## config.mk

```make
export PLATFORM = asap7
export DESIGN_NAME = lcd_cmd_sequencer
export DESIGN_NICKNAME = d
export VERILOG_FILES = /design/src/rtl/lcd_cmd_sequencer.sv
export SDC_FILE = /design/constraint.sdc
export NUM_CORES = 1
export LEC_CHECK = 0
export BUFFER_PORTS_ARGS = -buffer_cell BUFx2_ASAP7_75t_R
export CAP_MARGIN = 40
export CORE_MARGIN = 1
export CORE_UTILIZATION = 62
export CORNER = WC
export CTS_CLUSTER_DIAMETER = 40
export DETAILED_ROUTE_END_ITERATION = 8
export GPL_TIMING_DRIVEN = 0
export HOLD_SLACK_MARGIN = 15.0
export PLACE_DENSITY = 0.83
export SLEW_MARGIN = 20
export SYNTH_ARGS = -nofsm -noshare
export SYNTH_HDL_FRONTEND = slang
export SYNTH_SLANG_ARGS = --single-unit
```

## constraint.sdc

```tcl
# times in ps, capacitances in fF
create_clock -name CLK -period 695 [get_ports CLK]
set_input_delay 34.75 -clock CLK [delete_from_list [all_inputs] [get_ports CLK]]
set_output_delay 34.75 -clock CLK [all_outputs]
set_load 10 [all_outputs]
```

## src/rtl/lcd_cmd_sequencer.sv

```systemverilog
// i8080 bus front end: synchronizes CS/RS/We/Data into CLK, decodes a DCS-style
// command set and packs RAMWR byte pairs into RGB565 pixels with window tracking.
module lcd_cmd_sequencer #(
  parameter int unsigned H_ACTIVE   = 800,
  parameter int unsigned V_ACTIVE   = 480,
  parameter logic [7:0]  BL_DEFAULT = 8'hFF
) (
  input  logic        CLK,
  input  logic        nRST,
  input  logic        J80_CS,
  input  logic        J80_RS,
  input  logic        J80_We,
  input  logic [7:0]  J80_Data,
  input  logic        FIFO_Full,
  output logic        FIFOWe,
  output logic [15:0] FIFO_Data,
  output logic [10:0] PixX,
  output logic [10:0] PixY,
  output logic        FrameStart,
  output logic        FrameDone,
  output logic        DispOn,
  output logic [7:0]  BL_Level,
  output logic        Overflow
);

  localparam logic [10:0] HMax = 11'(H_ACTIVE - 1);
  localparam logic [10:0] VMax = 11'(V_ACTIVE - 1);

  typedef enum logic [1:0] {StIdle, StParam, StPixHi, StPixLo} state_e;
  typedef enum logic [1:0] {TgtCol, TgtPage, TgtBl} tgt_e;

  // Bus synchronizers; RS/Data get a third stage to stay aligned with we_s3.
  logic       cs_s1, cs_s2;
  logic       we_s1, we_s2, we_s3;
  logic       rs_s1, rs_s2, rs_s3;
  logic [7:0] data_s1, data_s2, data_s3;

  always_ff @(posedge CLK or negedge nRST) begin
    if (!nRST) begin
      cs_s1   <= 1'b1;
      cs_s2   <= 1'b1;
      we_s1   <= 1'b0;
      we_s2   <= 1'b0;
      we_s3   <= 1'b0;
      rs_s1   <= 1'b0;
      rs_s2   <= 1'b0;
      rs_s3   <= 1'b0;
      data_s1 <= 8'h00;
      data_s2 <= 8'h00;
      data_s3 <= 8'h00;
    end else begin
      cs_s1   <= J80_CS;
      cs_s2   <= cs_s1;
      we_s1   <= J80_We;
      we_s2   <= we_s1;
      we_s3   <= we_s2;
      rs_s1   <= J80_RS;
      rs_s2   <= rs_s1;
      rs_s3   <= rs_s2;
      data_s1 <= J80_Data;
      data_s2 <= data_s1;
      data_s3 <= data_s2;
    end
  end

  logic ev;
  assign ev = we_s3 & ~we_s2 & ~cs_s2;

  state_e      state_q, state_d;
  tgt_e        tgt_q, tgt_d;
  logic [1:0]  idx_q, idx_d;
  logic [2:0]  p0_q, p0_d, p2_q, p2_d;
  logic [7:0]  p1_q, p1_d;
  logic [10:0] xs_q, xs_d, xe_q, xe_d, ys_q, ys_d, ye_q, ye_d;
  logic [10:0] wxs_q, wxs_d, wxe_q, wxe_d, wys_q, wys_d, wye_q, wye_d;
  logic [10:0] cur_x_q, cur_x_d, cur_y_q, cur_y_d;
  logic [10:0] pix_x_q, pix_x_d, pix_y_q, pix_y_d;
  logic [7:0]  hi_q, hi_d;
  logic [15:0] fifo_data_q, fifo_data_d;
  logic        fifo_we_q, fifo_we_d;
  logic        fs_q, fs_d, fd_q, fd_d;
  logic        armed_q, armed_d;
  logic        disp_q, disp_d;
  logic [7:0]  bl_q, bl_d;
  logic        ovf_q, ovf_d;

  logic [10:0] eff_xs, eff_xe, eff_ys, eff_ye;

  // Window clamped to the active area; an inverted range collapses to its start.
  always_comb begin
    eff_xs = (xs_q > HMax) ? HMax : xs_q;
    eff_xe = (xe_q > HMax) ? HMax : xe_q;
    if (eff_xe < eff_xs) eff_xe = eff_xs;
    eff_ys = (ys_q > VMax) ? VMax : ys_q;
    eff_ye = (ye_q > VMax) ? VMax : ye_q;
    if (eff_ye < eff_ys) eff_ye = eff_ys;
  end

  always_comb begin
    state_d     = state_q;
    tgt_d       = tgt_q;
    idx_d       = idx_q;
    p0_d        = p0_q;
    p1_d        = p1_q;
    p2_d        = p2_q;
    xs_d        = xs_q;
    xe_d        = xe_q;
    ys_d        = ys_q;
    ye_d        = ye_q;
    wxs_d       = wxs_q;
    wxe_d       = wxe_q;
    wys_d       = wys_q;
    wye_d       = wye_q;
    cur_x_d     = cur_x_q;
    cur_y_d     = cur_y_q;
    pix_x_d     = pix_x_q;
    pix_y_d     = pix_y_q;
    hi_d        = hi_q;
    fifo_data_d = fifo_data_q;
    fifo_we_d   = 1'b0;
    fs_d        = 1'b0;
    fd_d        = 1'b0;
    armed_d     = armed_q;
    disp_d      = disp_q;
    bl_d        = bl_q;
    ovf_d       = ovf_q;

    if (ev) begin
      if (!rs_s3) begin
        state_d = StIdle;
        idx_d   = 2'd0;
        hi_d    = 8'h00;
        case (data_s3)
          8'h2A: begin state_d = StParam; tgt_d = TgtCol;  end
          8'h2B: begin state_d = StParam; tgt_d = TgtPage; end
          8'h51: begin state_d = StParam; tgt_d = TgtBl;   end
          8'h2C: begin
            state_d = StPixHi;
            wxs_d   = eff_xs;
            wxe_d   = eff_xe;
            wys_d   = eff_ys;
            wye_d   = eff_ye;
            cur_x_d = eff_xs;
            cur_y_d = eff_ys;
            pix_x_d = eff_xs;
            pix_y_d = eff_ys;
            ovf_d   = 1'b0;
            armed_d = 1'b1;
          end
          8'h28: disp_d = 1'b0;
          8'h29: disp_d = 1'b1;
          8'h01: begin
            tgt_d       = TgtCol;
            p0_d        = 3'd0;
            p1_d        = 8'h00;
            p2_d        = 3'd0;
            xs_d        = 11'd0;
            ys_d        = 11'd0;
            xe_d        = HMax;
            ye_d        = VMax;
            wxs_d       = 11'd0;
            wys_d       = 11'd0;
            wxe_d       = HMax;
            wye_d       = VMax;
            cur_x_d     = 11'd0;
            cur_y_d     = 11'd0;
            pix_x_d     = 11'd0;
            pix_y_d     = 11'd0;
            fifo_data_d = 16'h0000;
            armed_d     = 1'b0;
            disp_d      = 1'b0;
            bl_d        = BL_DEFAULT;
            ovf_d       = 1'b0;
          end
          default: ;
        endcase
      end else begin
        case (state_q)
          StParam: begin
            if (tgt_q == TgtBl) begin
              bl_d    = data_s3;
              state_d = StIdle;
            end else begin
              idx_d = idx_q + 2'd1;
              case (idx_q)
                2'd0: p0_d = data_s3[2:0];
                2'd1: p1_d = data_s3;
                2'd2: p2_d = data_s3[2:0];
                default: begin
                  state_d = StIdle;
                  if (tgt_q == TgtCol) begin
                    xs_d = {p0_q, p1_q};
                    xe_d = {p2_q, data_s3};
                  end else begin
                    ys_d = {p0_q, p1_q};
                    ye_d = {p2_q, data_s3};
                  end
                end
              endcase
            end
          end
          StPixHi: begin
            hi_d    = data_s3;
            state_d = StPixLo;
          end
          StPixLo: begin
            state_d = StPixHi;
            fs_d    = armed_q;
            armed_d = 1'b0;
            if (!FIFO_Full) begin
              fifo_we_d   = 1'b1;
              fifo_data_d = {hi_q, data_s3};
              pix_x_d     = cur_x_q;
              pix_y_d     = cur_y_q;
            end else begin
              ovf_d = 1'b1;
            end
            if (cur_x_q == wxe_q) begin
              cur_x_d = wxs_q;
              if (cur_y_q == wye_q) begin
                cur_y_d = wys_q;
                fd_d    = 1'b1;
              end else begin
                cur_y_d = cur_y_q + 11'd1;
              end
            end else begin
              cur_x_d = cur_x_q + 11'd1;
            end
          end
          default: ;
        endcase
      end
    end
  end

  always_ff @(posedge CLK or negedge nRST) begin
    if (!nRST) begin
      state_q     <= StIdle;
      tgt_q       <= TgtCol;
      idx_q       <= 2'd0;
      p0_q        <= 3'd0;
      p1_q        <= 8'h00;
      p2_q        <= 3'd0;
      xs_q        <= 11'd0;
      ys_q        <= 11'd0;
      xe_q        <= HMax;
      ye_q        <= VMax;
      wxs_q       <= 11'd0;
      wys_q       <= 11'd0;
      wxe_q       <= HMax;
      wye_q       <= VMax;
      cur_x_q     <= 11'd0;
      cur_y_q     <= 11'd0;
      pix_x_q     <= 11'd0;
      pix_y_q     <= 11'd0;
      hi_q        <= 8'h00;
      fifo_data_q <= 16'h0000;
      fifo_we_q   <= 1'b0;
      fs_q        <= 1'b0;
      fd_q        <= 1'b0;
      armed_q     <= 1'b0;
      disp_q      <= 1'b0;
      bl_q        <= BL_DEFAULT;
      ovf_q       <= 1'b0;
    end else begin
      state_q     <= state_d;
      tgt_q       <= tgt_d;
      idx_q       <= idx_d;
      p0_q        <= p0_d;
      p1_q        <= p1_d;
      p2_q        <= p2_d;
      xs_q        <= xs_d;
      ys_q        <= ys_d;
      xe_q        <= xe_d;
      ye_q        <= ye_d;
      wxs_q       <= wxs_d;
      wys_q       <= wys_d;
      wxe_q       <= wxe_d;
      wye_q       <= wye_d;
      cur_x_q     <= cur_x_d;
      cur_y_q     <= cur_y_d;
      pix_x_q     <= pix_x_d;
      pix_y_q     <= pix_y_d;
      hi_q        <= hi_d;
      fifo_data_q <= fifo_data_d;
      fifo_we_q   <= fifo_we_d;
      fs_q        <= fs_d;
      fd_q        <= fd_d;
      armed_q     <= armed_d;
      disp_q      <= disp_d;
      bl_q        <= bl_d;
      ovf_q       <= ovf_d;
    end
  end

  assign FIFOWe     = fifo_we_q;
  assign FIFO_Data  = fifo_data_q;
  assign PixX       = pix_x_q;
  assign PixY       = pix_y_q;
  assign FrameStart = fs_q;
  assign FrameDone  = fd_q;
  assign DispOn     = disp_q;
  assign BL_Level   = bl_q;
  assign Overflow   = ovf_q;

endmodule

```

==> flow_summary.ini, run 1 <==
[final_layout]
stdcell_count = 1603
nFillCells = 1266
syn2layout_area_growth_pct = 19.0
nets = 1481
layout-drive-gt1-share_pct = 31.0
diodes = 0

[placement]
io_buffers = 64
gp_congestion = 0.589
dp_hpwl_um = 2600
place_inst = 1490

[hold_path]
worst_hold_path_type = primary input to async pin

[synthesis]
synthArstFlopShare_pct = 100
syn_area_um2 = 165
ys_top_cells_by_count = DFFASRHQNx1, INVx1, NAND2x1
synthCells = 1087
synth_most_common_cell = DFFASRHQNx1
synth.area.top_cells = DFFASRHQNx1, OAI21x1, NAND2x1
synth-seq-area-share_pct = 49.7
ys_types = 45
synthDominantCellAreaShare_pct = 49.7
syn_avg_cell_area_um2 = 0.152
ys_warn_count = 1
synth_flop_cell = DFFASRHQNx1
synth_seq_cells = 216
synth.largest_area_cell = DFFASRHQNx1

[sta]
min_period_ps = 636
finalSetupViolations = 0
slew_headroom_pct = 56.5
report.final.slew_viol_count = 0
hold_viol = 0
finalCritPeriodShare_pct = 91.5
rsz0062_at_grt = no
holdWs_ps = 21.3
fin_worst_skew_ps = 14.9
tightest_slew_ps = 139
timing.fmax_mhz = 1570

[global_routing]
track_usage_pct = 12.5
grt_start_max_net_pins = 58
grt_pass1_vias = 10524
grt_overflow_total = 0
grt_pass1_wl_um = 5540

[floorplan]
die_area_um2 = 335
die_h_um = 18.3
core-area_um2 = 263
fp.dieW_um = 18.3
row_count = 60
start_util_pct = 62.6
ios = 65

[critical_path]
arrival_ps = 742
r2r-start = data_s3[4]
worstPathRequired_ps = 801
critical_path.max_fanout = 10
cp-end-kind = flip-flop
startpoint_type = flip-flop
timing.reg2reg.worst_path_depth = 8
path_class = flip-flop to flip-flop
worstSetupStartpoint = data_s3[4]

[clock_network]
hold_buffers = 68
root_buffer = BUFx4
cts-resized-gates = 0
worstSkewPairLatency_ps = 145
cts.sinks = 216
cts_setup_buffers = 0
tritoncts = built
ctsHtreeMaxLevel = 1
clockBufferDepth = 3
clkTransAtPathRegs_ps = 23
numCtsBuffers = 26

[route]
m3_length_um = 1880
drt-total-wl_um = 3510
dr.pass1.iters = 4
ant_nets = 0
num_vias = 11713
drt-m2-wl_um = 1130
post_drt_via_cell_ratio = 7.31
drt_iter0_drc = 294
drcViolationCount = 0
dr_wl_m4_um = 415
avgRoutedWirePerCell_um = 2.19

[power_and_ir_drop]
power.density_nw_per_um2 = 2700
p_leak_nw = 2300
ir_drop_mv = 2.19

[status]
outcome = finished clean

[job]
maxCapViolations = 0
[critical path, stage by stage (launching register included)]
cell	delay [ps]
DFFASRHQNx1	121
AND3x1	65
AND4x1	91
AOI22x1	72
AND2x2	56
AO21x1	51
BUFx2	65
NAND2x1	26
OA31x2	45
[where the power goes]
part | switching (W) | internal [W]
clock | 0.0000980 | 0.000148
combinational | 0.0000450 | 0.0000288
sequential | 0.00000846 | 0.000200
[registers in the layout, indices dropped and copies added (netlist names), 9 cells and up]
register,cells
wxs_q,10
cur_x_q,11
FIFO_Data,16
xe_q,11
ys_q,11
wxe_q,10
wys_q,9
wye_q,9
xs_q,11
cur_y_q,11
ye_q,11
PixX,11
PixY,11
[cell usage in the layout (no fill, tap or decap), types with 10 or more instances in the layout]
master / count
OAI21x1: 60
DFFASRHQNx1: 216
NOR2x1: 32
OR3x1: 64
AOI21x1: 43
BUFx2: 199
BUFx3: 10
XNOR2x2: 24
TIEHIx1: 216
NAND2x1: 69
INVx1: 132
OR4x1: 11
OR2x2: 15
AND4x1: 13
AND2x2: 43
OA211x2: 39
AND3x1: 41
AO21x1: 57
BUFx8: 33
OA21x2: 57
OAI22x1: 19
[logic make-up (layout without fill, tap and decap cells)]
kind of cell    Yosys count  in the layout  synth area share [%]
other cells               1            216                0.0265
fa+ha+maj                 2              2                 0.159
xor+xnor                 30             30                  2.92
simple gates            305            305                  16.9
buf+inv                 207            388                  7.12
compound gates          326            326                  23.2
flops                   216            216                  49.7
[routing by layer]
layer / up-vias / GRT usage, % / share of wire, %
M7: - / 0 / 0
M2: 6572 / 29.1 / 32
M4: 72 / 2.44 / 12
M6: 0 / 0 / 0
M5: 0 / 2.16 / 2.5
M1: 4260 / - / -
M3: 809 / 27.4 / 54
[path summary, 6_finish.rpt]
path                               to  slack, ps
setup / recovery           cur_y_q[3]         59
hold reg to reg            data_s3[3]         65
min in group CLK           data_s1[0]         22
hold / removal                PixX[7]         21
max in group asynchronous     ye_q[4]        402
setup reg to reg           cur_y_q[3]         59
[stage by stage]
step / setup TNS (ps) / power [W] / util [%] / setup WS, ps / area (µm²)
after floorplan: 0 / 0.000264 / - / 147 / 174
after global placement: -18090 / 0.000280 / 69.3 / -262 / 182
after detailed placement: 0 / 0.000283 / 70.0 / 82.9 / 184
after CTS: 0 / 0.000529 / 74.5 / 65.5 / 196
after global routing: 0 / 0.000544 / 74.5 / 49.1 / 196
final: 0 / 0.000531 / 74.5 / 59.3 / 196
[area by class of cell]
| type | instances | area, µm² | share of cell area, % |
|---|---|---|---|
| Sequential cell | 216 | 81.9 | 41.7 |
| Timing Repair Buffer | 137 | 11.5 | 5.88 |
| Multi-Input combinational cell | 663 | 71.2 | 36.3 |
| Buffer | 74 | 5.90 | 3.01 |
| Clock buffer | 44 | 6.95 | 3.54 |
| Tie cell | 216 | 9.45 | 4.81 |
| Tap cell | 120 | 3.50 | 1.78 |
| Inverter | 133 | 5.83 | 2.97 |
No activity file was read; power rests on OpenSTA's default activity.
==> inputs of run 2 (changes only) <==
Settings changed: PLACE_DENSITY 0.83 to 0.88.
==> flow_summary.ini, run 2 (synthesized netlist as in run 1, its figures left out) <==
[power_and_ir_drop]
p_leak_nw = 2310
power.density_nw_per_um2 = 2800
ir_drop_mv = 2.29
total_power_w = 0.000550

[sta]
min_period_ps = 625
tightest_slew_ps = 216
rsz0062_at_grt = no
report.final.slew_viol_count = 0
slew_headroom_pct = 32.5
finalSetupViolations = 0
fin_ws_ps = 69.7
holdWs_ps = 22.7
timing.fmax_mhz = 1600
fin_worst_skew_ps = 13.7
finalCritPeriodShare_pct = 90.0
hold_viol = 0

[route]
drt-total-wl_um = 3510
num_vias = 11889
ant_nets = 0
avgRoutedWirePerCell_um = 2.19
dr.pass1.iters = 4
drt_iter0_drc = 301
post_drt_via_cell_ratio = 7.40
drcViolationCount = 0

[placement]
dp_hpwl_um = 2580
gp_congestion = 0.592
dpl_cell_area_um2 = 184
pre_cts_ws_ps = 80.9
io_buffers = 64

[critical_path]
timing.reg2reg.worst_path_depth = 8
cp-end-kind = flip-flop
worstPathRequired_ps = 811
startpoint_type = flip-flop
reg2reg_slack_ps = 70
arrival_ps = 741
path_class = flip-flop to flip-flop
critical_path.max_fanout = 10

[clock_network]
tritoncts = built
worstSkewPairLatency_ps = 147
root_buffer = BUFx4
cts_setup_buffers = 0
ctsHtreeMaxLevel = 1
numCtsBuffers = 27
clockBufferDepth = 3
cts.sinks = 216
clkTransAtPathRegs_ps = 23

[floorplan]
start_util_pct = 62.6
die_area_um2 = 335
row_count = 60
core-area_um2 = 263
fp.dieW_um = 18.3
die_h_um = 18.3
ios = 65

[hold_path]
holdPathStages = 6
worst_hold_path_type = primary input to flip-flop

[global_routing]
grt_pass1_vias = 10733
track_usage_pct = 12.5
grt_pass1_wl_um = 5520
grt_overflow_total = 0
grt_start_max_net_pins = 52

[final_layout]
final_area_um2 = 197
postLayoutCoreUtil_pct = 74.7
diodes = 0
mostFrequentLayoutCells = DFFASRHQNx1, TIEHIx1, BUFx2, INVx1, NAND2x1
layout-drive-gt1-share_pct = 31.2
syn2layout_area_growth_pct = 19.3
nets = 1479
largest_reg_flops = 16

[job]
maxCapViolations = 0

[status]
outcome = finished clean
run 2: path summary, 6_finish.rpt:
path                             startpoint      endpoint
worst min-delay path            J80_Data[5]    data_s1[5]
worst min register to register   data_s2[5]    data_s3[5]
max in group asynchronous              nRST  FIFO_Data[9]
worst max-delay path             data_s3[4]    cur_y_q[3]
min in group asynchronous              nRST       PixX[5]
worst max register to register   data_s3[4]    cur_y_q[3]
run 2: layout make-up:
| cell class | instances | area (µm²) |
|---|---|---|
| clock inverters | 6 | 0.467 |
| multi-input cells | 663 | 71.2 |
| plain buffers | 74 | 5.90 |
| clock buffers | 44 | 7.28 |
| repair buffers | 134 | 11.2 |
| inverters | 133 | 5.83 |
| flip-flops and latches | 216 | 81.9 |
| fillers | 1148 | 66.6 |
| tie cells | 216 | 9.45 |
| well taps | 120 | 3.50 |
run 2: power breakdown:
part	internal (W)	total, W	switching (W)	leakage [nW]
clock network	0.000160	0.000266	0.000106	145
logic	0.0000285	0.0000753	0.0000451	1710
registers	0.000200	0.000209	0.00000840	459
run 2: per-layer routing:
metal  GRT usage [%]  part of all wire, %  vias to the layer above  wire length [µm]
M6                 0                    0                        0                 0
M5              2.85                  3.0                        0               104
M7                 0                    0                        -                 0
M3              27.5                   53                      927              1870
M4              2.96                   13                       95               458
M2              27.6                   31                     6606              1070
M1                 -                    -                     4261                 -
run 2: what timing repair did:
action                    4_1_cts  5_1_grt
hold endpoints to repair      190        1
hold buffers                   65        1
gates resized for setup         0        0
run 2: worst max-delay path: stages (launching register included):
cell and delay [ps]:
DFFASRHQNx1 119, AND3x1 66, AND4x1 88, AOI22x1 70, AND2x2 55, AO21x1 50
BUFx2 66, NAND2x1 27, OA31x2 46
run 2: stage by stage:
stage                     cells  TNS (ps)
after floorplan            1302         0
after global placement     1486    -16150
after detailed placement   1490         0
after CTS                  1605         0
after global routing       1606         0
final                      1606         0
